**config.mk**
```make
export PLATFORM = ihp-sg13g2
export DESIGN_NAME = op_stim_signature
export DESIGN_NICKNAME = d
export VERILOG_FILES = /design/src/rtl/op_stim_signature.sv
export SDC_FILE = /design/constraint.sdc
export NUM_CORES = 1
export LEC_CHECK = 0
export BUFFER_PORTS_ARGS = -buffer_cell sg13g2_buf_4
export CORE_ASPECT_RATIO = 1.5
export CORE_MARGIN = 24
export CORE_UTILIZATION = 43
export CTS_BUF_LIST = sg13g2_buf_2
export DETAILED_ROUTE_END_ITERATION = 8
export GPL_TIMING_DRIVEN = 1
export PLACE_DENSITY = 0.69
export SETUP_SLACK_MARGIN = 0.5
export SYNTH_ARGS = -nofsm -noshare
export SYNTH_HDL_FRONTEND = slang
export SYNTH_SLANG_ARGS = --single-unit
```
**constraint.sdc**
```tcl
create_clock -name clk -period 1.3 [get_ports clk]
set_clock_uncertainty 0.15 [all_clocks]
set_input_delay 0.065 -clock clk [delete_from_list [all_inputs] [get_ports clk]]
set_output_delay 0.065 -clock clk [all_outputs]
set_load 0.02 [all_outputs]
```
**src/rtl/op_stim_signature.sv**
```systemverilog
// rtl/op_stim_signature.sv - LFSR operand generator and 16-bit MISR compactor for the four-operand operator block
module op_stim_signature #(
  parameter int          NUM_VECTORS = 16,
  parameter int          SETTLE      = 2,
  parameter logic [15:0] SEED        = 16'hACE1
) (
  input  logic        clk,
  input  logic        rst,
  input  logic        start,
  output logic [3:0]  A,
  output logic [3:0]  B,
  output logic [3:0]  C,
  output logic [3:0]  D,
  input  logic [3:0]  Arithmetic,
  input  logic [3:0]  Shift,
  input  logic [3:0]  Relational,
  input  logic [3:0]  Equality,
  input  logic [3:0]  Bitwise,
  input  logic [3:0]  Reduction,
  input  logic [3:0]  Logical,
  input  logic [3:0]  Concatenation,
  input  logic [3:0]  Conditional,
  output logic        busy,
  output logic        done,
  output logic [7:0]  vec_count,
  output logic [15:0] signature
);

  // An all-zero seed would lock the LFSR, so it is replaced by 1.
  localparam logic [15:0] LOAD_VAL   = (SEED == 16'h0000) ? 16'h0001 : SEED;
  localparam logic [3:0]  SETTLE_VAL = 4'(SETTLE);
  localparam logic [7:0]  NUM_VAL    = 8'(NUM_VECTORS);

  typedef enum logic [1:0] {S_IDLE, S_WAIT, S_CAPTURE, S_DONE} state_t;

  state_t      state_q, state_d;
  logic [15:0] lfsr_q, lfsr_d;
  logic [15:0] sig_q, sig_d;
  logic [7:0]  cnt_vec_q, cnt_vec_d;
  logic [3:0]  settle_q, settle_d;

  logic [35:0] res;
  logic [15:0] fold;
  logic        sig_fb;
  logic        lfsr_fb;

  assign res     = {Arithmetic, Shift, Relational, Equality, Bitwise,
                    Reduction, Logical, Concatenation, Conditional};
  assign fold    = res[35:20] ^ res[19:4] ^ {res[3:0], 12'h000};
  assign sig_fb  = sig_q[15] ^ sig_q[13] ^ sig_q[12] ^ sig_q[10];
  assign lfsr_fb = lfsr_q[15] ^ lfsr_q[13] ^ lfsr_q[12] ^ lfsr_q[10];

  always_ff @(posedge clk or posedge rst) begin
    if (rst) begin
      state_q   <= S_IDLE;
      lfsr_q    <= 16'h0000;
      sig_q     <= 16'h0000;
      cnt_vec_q <= 8'h00;
      settle_q  <= 4'h0;
    end else begin
      state_q   <= state_d;
      lfsr_q    <= lfsr_d;
      sig_q     <= sig_d;
      cnt_vec_q <= cnt_vec_d;
      settle_q  <= settle_d;
    end
  end

  always_comb begin
    state_d   = state_q;
    lfsr_d    = lfsr_q;
    sig_d     = sig_q;
    cnt_vec_d = cnt_vec_q;
    settle_d  = settle_q;
    case (state_q)
      S_IDLE, S_DONE: begin
        if (start) begin
          lfsr_d    = LOAD_VAL;
          sig_d     = 16'h0000;
          cnt_vec_d = 8'h00;
          settle_d  = SETTLE_VAL;
          state_d   = S_WAIT;
        end
      end
      S_WAIT: begin
        settle_d = settle_q - 4'd1;
        if (settle_q == 4'd1) begin
          state_d = S_CAPTURE;
        end
      end
      S_CAPTURE: begin
        sig_d     = {sig_q[14:0], sig_fb} ^ fold;
        cnt_vec_d = cnt_vec_q + 8'd1;
        // The last vector stays on the operand buses after the run ends.
        if (cnt_vec_q + 8'd1 == NUM_VAL) begin
          state_d = S_DONE;
        end else begin
          lfsr_d   = {lfsr_q[14:0], lfsr_fb};
          settle_d = SETTLE_VAL;
          state_d  = S_WAIT;
        end
      end
      default: state_d = S_IDLE;
    endcase
  end

  assign {A, B, C, D} = lfsr_q;
  assign busy         = (state_q == S_WAIT) || (state_q == S_CAPTURE);
  assign done         = (state_q == S_DONE);
  assign vec_count    = cnt_vec_q;
  assign signature    = sig_q;

endmodule
```
==> summary.txt, run 1 <==
Global route
  – Grt total ovfl: 0
  – Largest net degree at the start of global routing: 9
  – GR Layer Usage Metal3: under 10%
  – Metal4 usage in global routing: less than 1%
  – Initial antenna violation count: 0
  – Total GRT Usage: ~6.9%
  – Vias in the first global route: about 2,400
  – First-pass GRT wire length: approximately 17,000 um
  – GR peak layer: Metal2
  – Grt Metal2 use: between 10% and 20%

Yosys
  – Register area share after synthesis: 51.9%
  – Most common cell in the netlist: o21ai_1
  – Most used DFF post-synth: dfrbpq_1
  – Synth top area share: around 52%
  – Mapped Nets: around 280
  – Synth Register Bits: between 40 and 50
  – Ys Warns: 1
  – Synth cell count leaders: o21ai_1 (47), dfrbpq_1 (46), xnor2_1 (31)
  – Post-synthesis instance total: between 200 and 250
  – Synth area leader: dfrbpq_1
  – Cell Area, Synth: between 4000 and 5000 um^2
  – Mean post-synth cell area: 17.7 um^2
  – Netlist cell types: 30
  – Synth top area cells: dfrbpq_1 (52%), xnor2_1 (10%), o21ai_1 (9.8%)

Clocking
  – Clk Latency, worst-skew pair: around 0.26 ns
  – CTS sink cnt: 46
  – CTS Root Cell: buf_2
  – Max Root-Sink Buffers: 2
  – Hold bufs inserted after CTS: 28
  – Inserted Clock Buffers: 9
  – TritonCTS clock tree: built
  – Clock-pin transition on the worst setup and hold timing paths: 0.07 ns
  – H-tree depth: 3

STA
  – Worst Max-Slew Pin Slew: 0.215 ns
  – RSZ-0062 raised after global routing: yes
  – Rel. slew slack: 91.4%
  – Hold_ws: -0.0632 ns
  – Crit path time final: about 1.2 ns
  – Count of final max-slew check failures: 0
  – Max-fanout violation count: 0
  – Final Hold Viols: 10
  – Max Clock Freq: around 870 MHz
  – Setup violators final: 0
  – Period Utilization, post-route: about nine tenths
  – Post-route setup TNS: 0 ns

Setup path
  – Cells along the critical path: and3_1 -> and4_1 -> buf_8 -> nand2b_2 -> o21ai_1
  – CP Class: reg -> reg
  – Slowest stage delay, CP: approximately 0.20 ns
  – Critical Path Source Type: register
  – Req. time, crit path: ~1.3 ns
  – CP delay by family, top: simple AND/OR/NAND/NOR gates
  – CP max FO: 8
  – CP Capture Type: register
  – WP buf/inv: 1
  – Crit-path slowest cell: dfrbpq_2
  – CP Data Arrival Time: between 1 and 1.5 ns

Routing
  – Via density: between 5 and 6
  – Metal4 wire length: around 330 um
  – Via count: 2,357
  – Routed Wire Length: roughly 11,000 um
  – Routed len/inst: 25.1 um
  – Metal3 wire length: between 4000 and 5000 um
  – DR DRC count: 0
  – Routed Antenna Nets: 0
  – 1st-pass router iterations: 4
  – Detailed Route Iter0 Violations: ~110
  – Metal2 wire length: 6460 um

Die
  – Die width: about 130 um
  – Initial Util: between 40% and 50%
  – Die area: 22,200 um^2
  – I/O pins: 81
  – Core footprint: about 9600 um^2
  – Row cnt: 31
  – Num tapcells: 0
  – Die H: between 150 and 200 um

Final layout
  – Area added between synthesis and finish: 69.8%
  – NumNets Final: around 480
  – Share of cells above drive strength 1: between 40% and 50%
  – Final design area excluding fillers: about 7400 um^2
  – Ant. Diodes: 0

Worst hold path
  – Min-Delay Path Class: in -> reg

Placement
  – Routability Congestion: ~0.55
  – Port bufs: 80
  – Placed instance area: ~5600 um^2
  – Detailed-placement wirelength estimate: ~7300 um

Power and ir drop
  – Worst-case vdd ir drop: roughly 6.5 mV
  – Power density cells: 738 nW/um^2
  – Leakage Power: 0.222 uW

Status
  – Failing checks: hold timing
  – Status: finished with violations

Job
  – Max Cap Viol: 0
==> layer usage <==
metal,share of wire [%],vias to the layer above
Metal5,0.063,-
Metal4,3.0,2
Metal3,39,68
Metal2,58,1047
Metal1,-,1240
==> final timing paths <==
check / start / end / slack [ns] / cells past startpoint
setup / recovery: vec_count[2]$_DFFE_PP0P_ / lfsr_q[12]$_DFFE_PP0P_ / 0.15 / 5
hold / removal: Shift[2] / signature[10]$_DFFE_PP0P_ / -0.06 / 4
setup reg to reg: vec_count[2]$_DFFE_PP0P_ / lfsr_q[12]$_DFFE_PP0P_ / 0.15 / 5
hold reg to reg: signature[15]$_DFFE_PP0P_ / signature[15]$_DFFE_PP0P_ / 0.17 / 2
min in group asynchronous: rst / signature[9]$_DFFE_PP0P_ / 0.03 / 3
max in group asynchronous: rst / lfsr_q[11]$_DFFE_PP0P_ / 0.53 / 5
==> worst min-delay path, stage by stage <==
cell     delay (ns)
buf_4          0.06
xor2_1         0.07
xnor2_1        0.07
o21ai_1        0.05
==> logic make-up after synthesis <==
logic type | after synthesis | synth area share, %
AOI/OAI and AO/OA | 64 | 14.2
buffers and inverters | 30 | 6.35
xor gates and xnor gates | 44 | 14.7
muxes | 1 | 0.418
and+or+nand+nor | 60 | 12.5
DFF | 46 | 51.9
==> cells in the final DEF, fill, tap and decap left out, drive strengths merged <==
cell and count:
buf 178, o21ai 47, and3 2, nand3b 3
dlygate4sd3 27, dlygate4sd2 1, and2 3, nor4 2
nand2b 6, inv 21, dfrbpq 46, nor2 5
a21oi 7, xor2 13, a21o 3, nand2 23
mux2 1, nand3 2, nor3 4, or2 4
xnor2 31, nor2b 4, a22oi 7, and4 2
==> state kept, by name (all words and copies together) (netlist names) <==
register	count
signature	16
settle_q	4
lfsr_q	16
state_q	2
vec_count	8
==> what timing repair did <==
item / CTS / global route
hold endpoints to repair: 22 / 10
endpoints found under the setup margin: 86 / 107
setup buffers: 46 / 13
gates resized for setup: 97 / 44
pin swaps: 16 / 16
==> report_power, final <==
group          switching (uW)  total [uW]  internal (uW)
clock                     313         528            215
combinational             902        2190           1290
sequential                252        2720           2470
total                    1470        5440           3970
==> metrics by stage <==
step	cells	setup slack, ns	power, uW	utilization (%)
after floorplan	245	0.130	3510	-
after global placement	339	0.134	4140	58.3
after detailed placement	339	0.0918	4160	58.3
after CTS	429	0.186	5170	73.2
after global routing	442	0.0883	5720	77.1
final	442	0.150	5440	77.1
==> layout make-up <==
class,count,area [um^2]
clock buffer,14,127
clock inverter,2,10.9
fill,376,2190
inverter,19,109
multi-input combinational,169,1920
sequential,46,2330
timing repair buffer,192,2870
(Power assumes the default switching activity.)
==> inputs of run 2 (changes only) <==
--- a/config.mk
+++ b/config.mk
@@ -13,6 +13,7 @@
 export DETAILED_ROUTE_END_ITERATION = 8
 export GPL_TIMING_DRIVEN = 1
 export PLACE_DENSITY = 0.69
+export RECOVER_POWER = 25
 export SETUP_SLACK_MARGIN = 0.5
 export SYNTH_ARGS = -nofsm -noshare
 export SYNTH_HDL_FRONTEND = slang
==> summary.txt, run 2 (synthesized netlist as in run 1, its figures left out) <==
Status
  – Status: finished with violations
  – Failing checks: hold timing

Final layout
  – Most frequent cells in the layout: buf_4 (53), buf_1 (52), o21ai_1 (47)
  – Share of cells above drive strength 1: 45.0% (-1.1 points)
  – Most common cell after layout, fill and taps aside: buf_4
  – NumNets Final: 476 (unchanged)
  – Area added between synthesis and finish: 69.4%
  – Final core utilization: 76.9% (-0.17 points)
  – Ant. Diodes: 0 (unchanged)

Clocking
  – Clock-pin transition on the worst setup and hold timing paths: 0.07 ns (about the same)
  – CTS Root Cell: buf_2
  – Hold bufs inserted after CTS: 28 (unchanged)
  – H-tree depth: 3 (unchanged)
  – Inserted Clock Buffers: 9 (unchanged)
  – CTS sink cnt: 46 (unchanged)
  – Clk Latency, worst-skew pair: 0.26 ns (about the same)
  – Max Root-Sink Buffers: 2 (unchanged)
  – TritonCTS clock tree: built

STA
  – RSZ-0062 raised after global routing: yes
  – Max-fanout violation count: 0 (unchanged)
  – Crit path time final: 1.15 ns (-0.000435 ns)
  – Max Clock Freq: 870 MHz (about the same)
  – Post-route setup TNS: 0 ns (unchanged)
  – Count of final max-slew check failures: 0 (unchanged)
  – Hold_ws: -0.0626 ns (+0.000523 ns)
  – Worst Max-Slew Pin Slew: 0.214 ns (-0.000738 ns)
  – Rel. slew slack: 91.5% (about the same)
  – Final Hold Viols: 10 (unchanged)
  – Setup ws final: 0.150 ns (+0.000435 ns)
  – Setup violators final: 0 (unchanged)
  – Period Utilization, post-route: 88.5% (about the same)

Global route
  – Initial antenna violation count: 0 (unchanged)
  – Grt total ovfl: 0 (unchanged)
  – Total GRT Usage: 6.92% (unchanged)
  – First-pass GRT wire length: 17,200 um (unchanged)
  – Largest net degree at the start of global routing: 9 (unchanged)
  – Vias in the first global route: 2,416 (unchanged)

Placement
  – Worst slack at placement: 0.0918 ns (unchanged)
  – Routability Congestion: 0.554 (unchanged)
  – Detailed-placement wirelength estimate: 7310 um (unchanged)
  – Port bufs: 80 (unchanged)

Routing
  – Routed Wire Length: 11,100 um (-0.22%)
  – Routed Antenna Nets: 0 (unchanged)
  – 1st-pass router iterations: 4 (unchanged)
  – DR DRC count: 0 (unchanged)
  – Via count: 2,353 (-0.17%)
  – Via density: 5.32 (-0.17%)
  – Detailed Route Iter0 Violations: 82 (-26%)
  – Routed len/inst: 25.1 um (-0.22%)

Setup path
  – CP Class: reg -> reg
  – CP Capture Type: register
  – Reg2Reg Depth: 5 (unchanged)
  – Critical Path Source: vec_count[2]$_DFFE_PP0P_
  – CP max FO: 8 (unchanged)
  – CP Data Arrival Time: 1.14 ns (about the same)
  – Critical Path Source Type: register
  – Crit path to: lfsr_q[12]$_DFFE_PP0P_
  – Reg2reg end: lfsr_q[12]$_DFFE_PP0P_
  – Reg2Reg Setup Slack: 0.15 ns (about the same)
  – Req. time, crit path: 1.29 ns (about the same)
  – R2R Path Start: vec_count[2]$_DFFE_PP0P_

Die
  – Die area: 22,200 um^2 (unchanged)
  – Die H: 171 um (unchanged)
  – Die width: 130 um (unchanged)
  – Core footprint: 9560 um^2 (unchanged)
  – Num tapcells: 0 (unchanged)
  – Initial Util: 45.4% (unchanged)
  – I/O pins: 81 (unchanged)
  – Row cnt: 31 (unchanged)

Power and ir drop
  – Sequential share of power: 50.0% (about the same)
  – Power density cells: 739 nW/um^2 (+0.16%)
  – Leakage Power: 0.222 uW (about the same)
  – Net switching power: 1470 uW (about the same)
  – Comb power frac: 40.3% (about the same)
  – Power Internal: 3970 uW (about the same)
  – Clock power frac: 9.7% (about the same)
  – Worst-case vdd ir drop: 6.49 mV (about the same)
  – Net Sw Frac: 27.0% (about the same)

Worst hold path
  – WHS Path Cells: 4 (unchanged)
  – Min-Delay Path Class: in -> reg

Job
  – Max Cap Viol: 0 (unchanged)
[run 2: cell count changes in the layout (fill, tap and decap cells not counted), sizes merged]
| cell | before | now |
|---|---|---|
| dlygate4sd2 | 1 | 2 |
| buf | 178 | 177 |
[run 2: power by group through the flow]
stage               clock network, uW  registers (uW)  logic, uW
finish                            528            2720       2190
global route                      601            2750       2360
CTS                               542            2680       1940
detailed placement                  0            2690       1470
global placement                    0            2690       1440
floorplan                           0            2800        708
[run 2: worst min path at each step]
| stage | from | endpoint | slack, ns |
|---|---|---|---|
| floorplan | start | state_q[1]$_DFFE_PP0P_ | 0.1 |
| global placement | rst | signature[4]$_DFFE_PP0P_ | 0.14 |
| detailed placement | rst | signature[4]$_DFFE_PP0P_ | 0.14 |
| CTS | Shift[2] | signature[10]$_DFFE_PP0P_ | -0.07 |
| global route | Equality[3] | signature[3]$_DFFE_PP0P_ | -0.07 |
| finish | Shift[2] | signature[10]$_DFFE_PP0P_ | -0.06 |
[run 2: final cells by class]
class | instances | area, um^2
timing repair buffer | 192 | 2860
fill | 378 | 2210
clock inverter | 2 | 10.9
inverter | 19 | 103
sequential | 46 | 2330
clock buffer | 14 | 127
multi-input combinational | 169 | 1920
[run 2: timing repair]
| item | CTS | global route |
|---|---|---|
| endpoints found under the setup margin | 86 | 107 |
| setup buffers | 46 | 13 |
| pin swaps | 16 | 16 |
| endpoints found under the hold margin | 22 | 10 |
| gates resized for setup | 97 | 44 |
[run 2: layer usage]
metal   global-route usage [%]  wire (um)  vias to the layer above
Metal5                       0          0                        -
Metal4                   0.147        332                        0
Metal3                    9.43       4290                       65
Metal2                    19.5       6460                     1047
Metal1                       -          -                     1241
[run 2: critical path, cell delays in order (launching register included)]
cell and delay (ns):
dfrbpq_2 0.20, and3_1 0.15, and4_1 0.20, buf_8 0.10
nand2b_2 0.14, o21ai_1 0.08
[run 2: through the flow]
stage	total power, uW	cell area, um^2	hold WS, ns	instances
floorplan	3510	4410	0.0963	245
global placement	4140	5580	0.138	339
detailed placement	4160	5580	0.136	339
CTS	5170	7000	-0.0705	429
global route	5710	7360	-0.0676	442
finish	5440	7360	-0.0626	442
